File: src/rtl/delay_window_monitor.sv
// Ranged-delay sequence monitor for "a ##[MIN_DELAY:MAX_DELAY] b".
// Tracks overlapping attempts by age; reports hits and (in CHECK mode) expiries.
module delay_window_monitor #(
    parameter int MIN_DELAY = 1,
    parameter int MAX_DELAY = 3,
    parameter int MODE      = 0,
    parameter int CNT_W     = 16
) (
    input  logic             clk,
    input  logic             rst,
    input  logic             clear,
    input  logic             a,
    input  logic             b,
    output logic             match,
    output logic             fail,
    output logic [CNT_W-1:0] match_count,
    output logic [CNT_W-1:0] fail_count,
    output logic             busy
);

    if (MIN_DELAY < 1 || MAX_DELAY < MIN_DELAY || (MODE != 0 && MODE != 1)) begin : g_bad_params
        $error("delay_window_monitor: illegal MIN_DELAY/MAX_DELAY/MODE combination");
    end

    // pend[k] set: an attempt started k cycles ago is still open
    logic [MAX_DELAY:1] pend;
    logic [MAX_DELAY:1] pend_nxt;
    logic               hit;

    assign hit  = b && (|pend[MAX_DELAY:MIN_DELAY]);
    assign busy = |pend;

    // A hit retires every attempt inside the window; younger ones keep aging.
    always_comb begin
        pend_nxt = '0;
        if (!clear) begin
            pend_nxt[1] = a;
            for (int k = 2; k <= MAX_DELAY; k++)
                pend_nxt[k] = pend[k-1] && !(hit && (k - 1 >= MIN_DELAY));
        end
    end

    always_ff @(posedge clk or posedge rst) begin
        if (rst) begin
            pend        <= '0;
            match       <= 1'b0;
            match_count <= '0;
        end else begin
            pend  <= pend_nxt;
            match <= hit;
            if (hit && match_count != {CNT_W{1'b1}})
                match_count <= match_count + 1'b1;
        end
    end

    if (MODE == 1) begin : g_check
        logic expire;

        // b on the last open cycle is a hit, so expiry and hit never coincide
        assign expire = pend[MAX_DELAY] && !b;

        always_ff @(posedge clk or posedge rst) begin
            if (rst) begin
                fail       <= 1'b0;
                fail_count <= '0;
            end else begin
                fail <= expire;
                if (expire && fail_count != {CNT_W{1'b1}})
                    fail_count <= fail_count + 1'b1;
            end
        end
    end else begin : g_cover
        assign fail       = 1'b0;
        assign fail_count = '0;
    end

endmodule

File: config.mk
export PLATFORM = ihp-sg13g2
export DESIGN_NAME = delay_window_monitor
export DESIGN_NICKNAME = d
export VERILOG_FILES = /design/src/rtl/delay_window_monitor.sv
export SDC_FILE = /design/constraint.sdc
export NUM_CORES = 1
export LEC_CHECK = 0
export ABC_AREA = 0
export BUFFER_PORTS_ARGS = -buffer_cell sg13g2_buf_2
export CAP_MARGIN = 20
export CORE_AREA = 24 24 87 90
export CTS_CLUSTER_SIZE = 8
export DETAILED_ROUTE_END_ITERATION = 7
export DIE_AREA = 0 0 111 114
export GPL_TIMING_DRIVEN = 0
export PLACE_DENSITY_LB_ADDON = 0.08
export SYNTH_ARGS = -nofsm -noshare
export SYNTH_HDL_FRONTEND = slang
export SYNTH_SLANG_ARGS = --single-unit
File: constraint.sdc
create_clock -name clk -period 2 [get_ports clk]
set_clock_uncertainty 0.1 [all_clocks]
set_input_delay 0.4 -clock clk [delete_from_list [all_inputs] [get_ports clk]]
set_output_delay 0.4 -clock clk [all_outputs]
set_load 0.02 [all_outputs]
==> impl_metrics.py, run 1 <==
metrics = {
    "critical_path": {
        "rr_endpoint": "match_count[9]",
        "r2r_setup_slack_ns": 0.56,
        "crit_slowest_cell": "dfrbpq_1",
        "crit_arrival_ns": 1.42,
        "critPathCaptureType": "flip-flop",
        "start_kind": "flip-flop",
        "path_max_fanout": 8,
        "r2r_start": "match_count[2]",
        "path_delay_family": "simple AND/OR/NAND/NOR gates",
        "crit_required_ns": 1.98,
        "max_stage_delay_ns": 0.24,
        "worstPathCellList": "and4_1 -> and4_1 -> buf_8 -> buf_8 -> buf_1 -> nand4_1 -> mux2_1",
        "crit_buf_inv": 3,
        "path_class": "flip-flop to flip-flop",
        "reg2regPathDepth": 7,
    },
    "yosys": {
        "synth.top_cells.by_count": "dfrbpq_1, buf_1, nand4_1",
        "syn_area_sq_um": 1840,
        "seq_area_frac_synth_pct": 53.1,
        "yosys_most_used_dff": "dfrbpq_1",
        "synth_top_area_share_pct": 53.1,
        "synthCells": 106,
        "synth-warning-count": 1,
        "synth_cell_type_count": 20,
        "post-synth-top-count-cell": "dfrbpq_1",
        "synth_area_leaders": "dfrbpq_1, buf_1, nand4_1, a21oi_1, and4_1",
        "synth_seq_cells": 20,
        "avgSynthCellArea_sq_um": 17.4,
        "yosysTopAreaCell": "dfrbpq_1",
    },
    "finish": {
        "diodes": 0,
        "final_cells": 153,
        "drive_gt1_share_pct": 19.6,
        "area_growth_pct": 21.2,
        "final_nets": 160,
    },
    "sta": {
        "rsz0062_at_grt": "false",
        "period_needed_ns": 1.44,
        "timing.slew.headroom_pct": 88.6,
        "drv_fanout": 0,
        "fmax_ghz": 0.695,
        "drv_slew": 0,
        "fin_crit_sh_pct": 72.0,
        "setup_viol": 0,
        "hold_slack_ns": 0.176,
        "report.final.hold_viol_count": 0,
        "finalSetupTns_ns": 0,
        "max_slew.worst_pin.slew_ns": 0.285,
    },
    "route": {
        "vias_per_cell": 5.39,
        "dr.pass1.iters": 4,
        "drcViolationCount": 0,
        "wirelength_mm": 3.71,
        "ant_nets": 0,
        "num_vias": 824,
        "wl_per_cell_um": 24.3,
        "drtIter0Drc": 94,
    },
    "floorplanning": {
        "n_tap_cell": 0,
        "rows": 16,
        "die_area_sq_um": 12700,
        "die_w_um": 111,
        "ios": 40,
        "fp.coreArea_sq_um": 3800,
        "start_util_pct": 48.5,
        "die_h_um": 114,
    },
    "outcome": {
        "status": "finished clean",
    },
    "power_and_ir_drop": {
        "power_uw": 903,
        "peakVddDrop_uv": 2360,
        "cellLeakagePower_nw": 106,
        "powerDensity_nw_per_um2": 404,
    },
    "global_routing": {
        "grt_pass1_wl_mm": 5.80,
        "grt-ovfl-total": 0,
        "track_usage_pct": 4.35,
        "grtUsagemetal4_pct": 0.193,
        "grt_util_metal3_pct": 7.02,
        "use_metal2_pct": 10.7,
        "grt_max_degree": 9,
        "grt_pass1_vias": 886,
        "antenna_found_initial": 0,
        "top_usage_layer": "Metal2",
    },
    "placement": {
        "io_buffers": 22,
        "dp.final_hpwl_mm": 3.01,
        "dp.cells": 148,
        "gp_congestion": 0.515,
    },
    "clock_network": {
        "cts_tree": "done",
        "cts_setup_buffers": 0,
        "cts_buffer_depth": 2,
        "ctsHtreeMaxLevel": 2,
        "clk_latency_ns": 0.19,
        "path_clk_slew_ns": 0.06,
        "cts_resized": 0,
        "cts-root-buf": "buf_2",
        "clock-sinks": 20,
        "cts_made_buffers": 5,
        "ctsHoldBuffers": 0,
    },
    "job": {
        "max_cap_violations": 0,
    },
    "worst_hold_path": {
        "min_to": "pend[3]",
        "hold_path_depth": 1,
        "min_from": "pend[2]",
        "hold_path.class": "flip-flop to flip-flop",
    },
}
## layout make-up
| type | instances | area (sq um) |
|---|---|---|
| fillers | 217 | 1570 |
| flip-flops and latches | 20 | 980 |
| multi-input cells | 61 | 650 |
| repair buffers | 26 | 229 |
| plain buffers | 20 | 185 |
| tie cells | 17 | 123 |
| clock buffers | 5 | 45.4 |
| inverters | 4 | 21.8 |
## worst register-to-register path, stage by stage (launching register included)
cell	delay [ns]
dfrbpq_1	0.24
and4_1	0.20
and4_1	0.19
buf_8	0.09
buf_8	0.07
buf_1	0.15
nand4_1	0.15
mux2_1	0.14
## metal layers
layer   vias up  wire, um
Metal1      446         -
Metal2      360      1850
Metal3       18      1750
Metal4        0       117
Metal5        -         0
## how the worst max path moves through the flow
| stage | endpoint | from | slack, ns | cells past startpoint |
|---|---|---|---|---|
| after floorplan | match_count[11] | match_count[2] | 0.78 | 5 |
| after global placement | match_count[11] | b | 0.69 | 5 |
| after detailed placement | match_count[9] | b | 0.55 | 7 |
| after CTS | match_count[9] | match_count[2] | 0.57 | 7 |
| after global routing | match_count[9] | match_count[2] | 0.47 | 7 |
| final | match_count[9] | match_count[2] | 0.56 | 7 |
## power by group
group | switching (mW) | total (mW) | internal [mW]
logic | 0.0833 | 0.138 | 0.0544
registers | 0.0341 | 0.634 | 0.600
clock network | 0.0809 | 0.131 | 0.0498
## layout by cell type, fill, tap and decap left out, types with 4 or more instances in the layout
cell and n:
nand4_1 10, buf_1 21, and2_1 7, dfrbpq_1 20
inv_1 4, buf_2 27, tielo 17, xnor2_1 4
and4_1 5, mux2_1 4, a21oi_1 9, nor2_1 5
## per-stage QoR
stage | cell area [sq um] | utilization [%] | setup WS (ns)
floorplan | 1960 | - | 0.778
global placement | 2160 | 56.8 | 0.690
detailed placement | 2190 | 57.5 | 0.545
CTS | 2230 | 58.7 | 0.572
global route | 2230 | 58.7 | 0.465
finish | 2230 | 58.7 | 0.561
## state kept, by name, indices dropped and copies added, names as in the netlist
name and cells:
pend 3, match 1, match_count 16
## logic make-up (layout without fill, tap and decap cells)
family	count (synthesis)	after routing	share of synthesized area [%]
compound gates	12	12	5.91
xor+xnor	4	4	3.15
buf+inv	24	55	11.2
flops	20	20	53.1
mux	4	4	3.94
other cells	1	17	0.394
simple gates	41	41	22.2
Note: power is estimated with default switching activity, not from simulation.
==> run 2: changes to the inputs <==
--- a/config.mk
+++ b/config.mk
@@ -5,13 +5,13 @@
 export SDC_FILE = /design/constraint.sdc
 export NUM_CORES = 1
 export LEC_CHECK = 0
-export ABC_AREA = 0
+export ABC_AREA = 1
 export BUFFER_PORTS_ARGS = -buffer_cell sg13g2_buf_2
 export CAP_MARGIN = 20
-export CORE_AREA = 24 24 87 90
+export CORE_MARGIN = 24
+export CORE_UTILIZATION = 46
 export CTS_CLUSTER_SIZE = 8
 export DETAILED_ROUTE_END_ITERATION = 7
-export DIE_AREA = 0 0 111 114
 export GPL_TIMING_DRIVEN = 0
 export PLACE_DENSITY_LB_ADDON = 0.08
 export SYNTH_ARGS = -nofsm -noshare
==> constraint.sdc (replaced) <==
create_clock -name clk -period 1.3 [get_ports clk]
set_clock_uncertainty 0.1 [all_clocks]
set_input_delay 0.26 -clock clk [delete_from_list [all_inputs] [get_ports clk]]
set_output_delay 0.26 -clock clk [all_outputs]
set_load 0.02 [all_outputs]
==> impl_metrics.py, run 2 <==
metrics = {
    "sta": {
        "report.final.hold_viol_count": 0,
        "setup_viol": 16,
        "period_needed_ns": 1.77,
        "fmax_ghz": 0.564,
        "timing.slew.headroom_pct": 90.4,
        "fin_crit_sh_pct": 136,
        "rsz0062_at_grt": "true",
        "drv_fanout": 0,
        "setup_ws_ns": -0.472,
        "drv_slew": 0,
        "max_slew.worst_pin.slew_ns": 0.240,
    },
    "power_and_ir_drop": {
        "peakVddDrop_uv": 2540,
        "power_mw": 1.43,
        "powerDensity_nw_per_um2": 517,
        "cellLeakagePower_nw": 88.8,
    },
    "global_routing": {
        "grt_pass1_vias": 1054,
        "grt_util_metal3_pct": 7.93,
        "top_usage_layer": "Metal2",
        "grtUsagemetal4_pct": 0,
        "grt-ovfl-total": 0,
        "use_metal2_pct": 11.9,
        "grt_max_degree": 9,
        "antenna_found_initial": 0,
        "track_usage_pct": 4.86,
        "grt_pass1_wl_mm": 6.65,
    },
    "route": {
        "num_vias": 1057,
        "ant_nets": 0,
        "wl_per_cell_um": 19.9,
        "dr.pass1.iters": 4,
        "drcViolationCount": 0,
        "wirelength_mm": 4.42,
        "vias_per_cell": 4.76,
        "drtIter0Drc": 61,
    },
    "critical_path": {
        "path_max_fanout": 8,
        "rr_endpoint": "match_count[1]",
        "reg2regPathDepth": 13,
        "start_kind": "flip-flop",
        "max_stage_delay_ns": 0.21,
        "r2r_setup_slack_ns": -0.47,
        "crit_slowest_cell": "dfrbpq_2",
        "r2r_start": "match_count[2]",
        "crit_required_ns": 1.27,
        "cpMostUsedCell": "nor3_2",
        "critPathCaptureType": "flip-flop",
        "worstPathCellList": "inv_2 -> nor3_2 -> nand4_1 -> nor3_2 -> nand4_1 -> nor3_2 -> nand3_1 -> buf_4 -> buf_8 -> nand2_2 -> buf_8 -> nand2_1 -> nand2_1",
        "path_class": "flip-flop to flip-flop",
        "crit_arrival_ns": 1.74,
    },
    "yosys": {
        "seq_area_frac_synth_pct": 50.0,
        "yosysTopAreaCell": "dfrbpq_1",
        "synth_area_leaders": "dfrbpq_1, nand2_1, nand3_1, buf_1, inv_1",
        "synth.top_cells.by_count": "nand2_1, dfrbpq_1, buf_1",
        "synth-warning-count": 1,
        "post-synth-top-count-cell": "nand2_1",
        "syn_area_sq_um": 1960,
        "yosys_most_used_dff": "dfrbpq_1",
        "avgSynthCellArea_sq_um": 14.3,
        "synth_cell_type_count": 19,
        "synth_seq_cells": 20,
        "synth_top_area_share_pct": 50.0,
        "synthCells": 137,
    },
    "finish": {
        "final_cell_mix": "buf_1, buf_2, nand2_1",
        "area_growth_pct": 41.4,
        "diodes": 0,
        "final_nets": 226,
        "reg_top3": "match_count x16, pend x3, match x1",
        "final_cells": 222,
        "final_common_cell": "buf_1",
        "top_register": "match_count",
        "fin_util_pct": 70.6,
        "largest_reg_flops": 16,
        "drive_gt1_share_pct": 27.9,
        "num-fill-cells": 182,
    },
    "placement": {
        "io_buffers": 22,
        "gp_congestion": 0.527,
        "dp.final_hpwl_mm": 3.17,
        "dp.cells": 182,
    },
    "clock_network": {
        "cts-root-buf": "buf_2",
        "cts_tree": "done",
        "ctsHoldBuffers": 0,
        "clk_latency_ns": 0.19,
        "clock-sinks": 20,
        "ctsHtreeMaxLevel": 2,
        "cts_made_buffers": 5,
        "path_clk_slew_ns": 0.06,
        "cts_buffer_depth": 2,
    },
    "worst_hold_path": {
        "min_to": "pend[1]",
        "hold_path.class": "primary input to flip-flop",
        "hold_path_depth": 2,
        "min_from": "clear",
    },
    "outcome": {
        "status": "finished with violations",
        "failed_checks": "negative setup slack",
    },
    "floorplanning": {
        "n_tap_cell": 0,
        "ios": 40,
        "start_util_pct": 50.0,
        "die_area_sq_um": 12800,
        "die_w_um": 113,
        "fp.coreArea_sq_um": 3920,
        "rows": 16,
        "die_h_um": 113,
    },
    "job": {
        "max_cap_violations": 0,
    },
}
## run 2: worst max path at each step
stage                         from              end  slack, ns  cells after the start
floorplan           match_count[0]   match_count[4]      -0.38                     11
global placement    match_count[0]  match_count[11]      -0.61                     11
detailed placement  match_count[0]  match_count[11]      -0.98                     13
CTS                 match_count[0]  match_count[13]      -0.44                     13
global route        match_count[2]   match_count[1]      -0.57                     13
finish              match_count[2]   match_count[1]      -0.47                     13
## run 2: power by group
part / switching, mW / internal [mW]
clock: 0.130 / 0.102
combinational: 0.156 / 0.111
sequential: 0.0248 / 0.907
total: 0.311 / 1.12
## run 2: timing repair
action | in CTS | in global routing
gates resized for setup | 16 | 18
pin swaps | 13 | 7
setup endpoints to repair | 16 | 16
setup buffers | 40 | 7
## run 2: metal layers
layer,wire [um],up-vias
Metal1,-,586
Metal2,2350,450
Metal3,1990,21
Metal4,85,0
Metal5,0,-
## run 2: cells by family (layout without fill, tap and decap cells)
family	count (synthesis)	after routing	synth area share, %
other cells	1	17	0.371
flops	20	20	50.0
compound gates	1	1	0.463
buf+inv	33	102	11.5
xor+xnor	7	7	5.19
simple gates	75	75	32.4
## run 2: final cells by class
type	count	area, sq um	share of cell area (%)
Tie cell	17	123	4.46
Buffer	19	145	5.24
Inverter	13	74.4	2.69
Clock buffer	8	67.1	2.42
Multi-Input combinational cell	83	815	29.4
Timing Repair Buffer	62	557	20.1
Sequential cell	20	987	35.6
## run 2: critical path, delay by kind of cell, from the launching register on
| family | cells | cell delay, ns |
|---|---|---|
| buf+inv | 4 | 0.32 |
| simple gates | 9 | 1.03 |
| flops | 1 | 0.21 |
## run 2: through the flow
step / hold slack [ns] / setup WS (ns) / setup TNS (ns) / cell area (sq um)
after floorplan: 0.151 / -0.380 / -5.57 / 2080
after global placement: 0.164 / -0.613 / -8.89 / 2280
after detailed placement: 0.172 / -0.984 / -13.14 / 2330
after CTS: 0.0879 / -0.443 / -6.59 / 2690
after global routing: 0.0782 / -0.574 / -8.76 / 2770
final: 0.0940 / -0.472 / -7.04 / 2770
==> run 3: changes to the inputs <==
--- a/config.mk
+++ b/config.mk
@@ -9,7 +9,8 @@
 export BUFFER_PORTS_ARGS = -buffer_cell sg13g2_buf_2
 export CAP_MARGIN = 20
 export CORE_MARGIN = 24
-export CORE_UTILIZATION = 46
+export CORE_UTILIZATION = 47
+export CTS_BUF_LIST = sg13g2_buf_4 sg13g2_buf_8
 export CTS_CLUSTER_SIZE = 8
 export DETAILED_ROUTE_END_ITERATION = 7
 export GPL_TIMING_DRIVEN = 0
==> impl_metrics.py, run 3 (same netlist as run 2, synthesis figures left out) <==
metrics = {
    "outcome": {
        "status": "finished with violations",
        "failed_checks": "negative setup slack",
    },
    "critical_path": {
        "crit_required_ns": 1.27,
        "reg2regPathDepth": 13,
        "r2r_setup_slack_ns": -0.49,
        "crit_arrival_ns": 1.76,
        "r2r_start": "match_count[1]",
        "path_class": "flip-flop to flip-flop",
        "critPathCaptureType": "flip-flop",
        "rr_endpoint": "match_count[13]",
        "cp-startpoint": "match_count[1]",
        "start_kind": "flip-flop",
        "path_max_fanout": 8,
    },
    "sta": {
        "timing.slew.headroom_pct": 90.2,
        "drv_fanout": 0,
        "rsz0062_at_grt": "true",
        "finalSetupTns_ns": -6.94,
        "fmax_ghz": 0.558,
        "setup_viol": 16,
        "report.final.hold_viol_count": 0,
        "drv_slew": 0,
        "fin_crit_sh_pct": 138,
        "max_slew.worst_pin.slew_ns": 0.246,
        "period_needed_ns": 1.79,
        "setup_ws_ns": -0.492,
    },
    "clock_network": {
        "path_clk_slew_ns": 0.05,
        "clk_latency_ns": 0.19,
        "cts_made_buffers": 5,
        "cts_tree": "done",
        "cts-root-buf": "buf_4",
        "ctsHoldBuffers": 0,
        "ctsHtreeMaxLevel": 2,
        "clock-sinks": 20,
        "cts_buffer_depth": 2,
    },
    "floorplanning": {
        "die_area_sq_um": 12700,
        "fp.coreArea_sq_um": 3890,
        "n_tap_cell": 0,
        "start_util_pct": 50.3,
        "die_w_um": 113,
        "rows": 16,
        "die_h_um": 113,
        "ios": 40,
    },
    "finish": {
        "area_growth_pct": 41.0,
        "top_register": "match_count",
        "design_area_sq_um": 2760,
        "final_common_cell": "buf_1",
        "reg_top3": "match_count x16, pend x3, match x1",
        "largest_reg_flops": 16,
        "final_cell_mix": "buf_1, nand2_1, buf_2",
        "diodes": 0,
        "drive_gt1_share_pct": 25.7,
        "final_nets": 223,
        "num-fill-cells": 198,
        "final_cells": 218,
    },
    "placement": {
        "gp_congestion": 0.525,
        "dp.cells": 182,
        "io_buffers": 22,
        "placed_area_sq_um": 2330,
        "pre_cts_slack_ns": -0.909,
        "dp.final_hpwl_mm": 3.20,
    },
    "global_routing": {
        "track_usage_pct": 5.40,
        "grt_max_degree": 9,
        "grt_pass1_wl_mm": 7.14,
        "antenna_found_initial": 0,
        "grt_pass1_vias": 1101,
        "grt-ovfl-total": 0,
    },
    "worst_hold_path": {
        "hold_path.class": "primary input to flip-flop",
        "hold_path_depth": 2,
        "min_to": "pend[1]",
        "min_from": "clear",
    },
    "power_and_ir_drop": {
        "sw_frac_of_total_pct": 21.7,
        "clkPwrFrac_pct": 20.0,
        "power_frac_comb_pct": 16.9,
        "switching_power_uw": 321,
        "powerDensity_nw_per_um2": 535,
        "power_mw": 1.48,
        "cellLeakagePower_nw": 84.2,
        "pwr-share-seq_pct": 63.2,
        "intPower_mw": 1.16,
        "peakVddDrop_uv": 3270,
    },
    "route": {
        "wl_per_cell_um": 21.8,
        "num_vias": 1070,
        "ant_nets": 0,
        "drcViolationCount": 0,
        "drtIter0Drc": 48,
        "dr.pass1.iters": 4,
        "vias_per_cell": 4.91,
        "wirelength_mm": 4.75,
    },
    "job": {
        "max_cap_violations": 0,
    },
}
## run 3: changes by cell type in the layout (fill, tap and decap cells not counted), moves of 2 or more
cell / change
nand2_2: -5
nor2_1: +2
buf_2: -4
inv_1: +4
buf_4: +5
nand2_1: +5
nor2_2: -2
buf_1: -8
inv_2: -2
## run 3: how the worst max path moves through the flow
stage	to	slack [ns]	cells after the start
2_1_floorplan	match_count[4]	-0.38	11
3_3_place_gp	match_count[2]	-0.58	11
3_5_place_dp	match_count[11]	-0.91	13
4_1_cts	match_count[2]	-0.41	13
5_1_grt	match_count[13]	-0.64	13
6_report	match_count[13]	-0.49	13
## run 3: critical path: stages (launching register included)
cell and delay, ns:
dfrbpq_2 0.19, nand2_2 0.07, nor3_2 0.12, nand4_1 0.17, nor3_2 0.15, nand4_1 0.19, nor3_2 0.13, nand3_1 0.13
buf_4 0.11, buf_8 0.08, nand2_2 0.04, buf_8 0.09, nand2_1 0.06, nand2_1 0.05
## run 3: power by group through the flow
stage | Combinational, mW | Clock (mW) | Sequential (mW)
finish | 0.249 | 0.295 | 0.933
CTS | 0.242 | 0.304 | 0.930
detailed placement | 0.203 | 0 | 0.958
global placement | 0.197 | 0 | 0.955
global route | 0.281 | 0.330 | 0.936
floorplan | 0.107 | 0 | 0.982
## run 3: layer usage
metal	global-route usage (%)	up-vias	wire length, um
Metal4	0.759	2	334
Metal3	8.75	37	2150
Metal5	0	-	12
Metal2	12.6	456	2260
Metal1	-	575	-
## run 3: per-stage QoR
stage,hold slack [ns],utilization [%]
after floorplan,0.151,-
after global placement,0.158,58.6
after detailed placement,0.164,59.9
after CTS,0.0915,68.9
after global routing,0.0897,70.9
final,0.0978,70.9
## run 3: area by class of cell
cell class | count | area, sq um | area share (%)
sequential | 20 | 987 | 35.8
multi-input combinational | 83 | 797 | 28.9
timing repair buffer | 58 | 544 | 19.7
buffer | 20 | 154 | 5.59
tie | 17 | 123 | 4.47
clock buffer | 5 | 72.6 | 2.63
inverter | 13 | 70.8 | 2.56
clock inverter | 2 | 10.9 | 0.394
## run 3: repair_timing
item,in CTS,in global routing
pin swaps,11,9
setup buffers,33,10
gates resized for setup,17,9
setup endpoints to repair,16,17
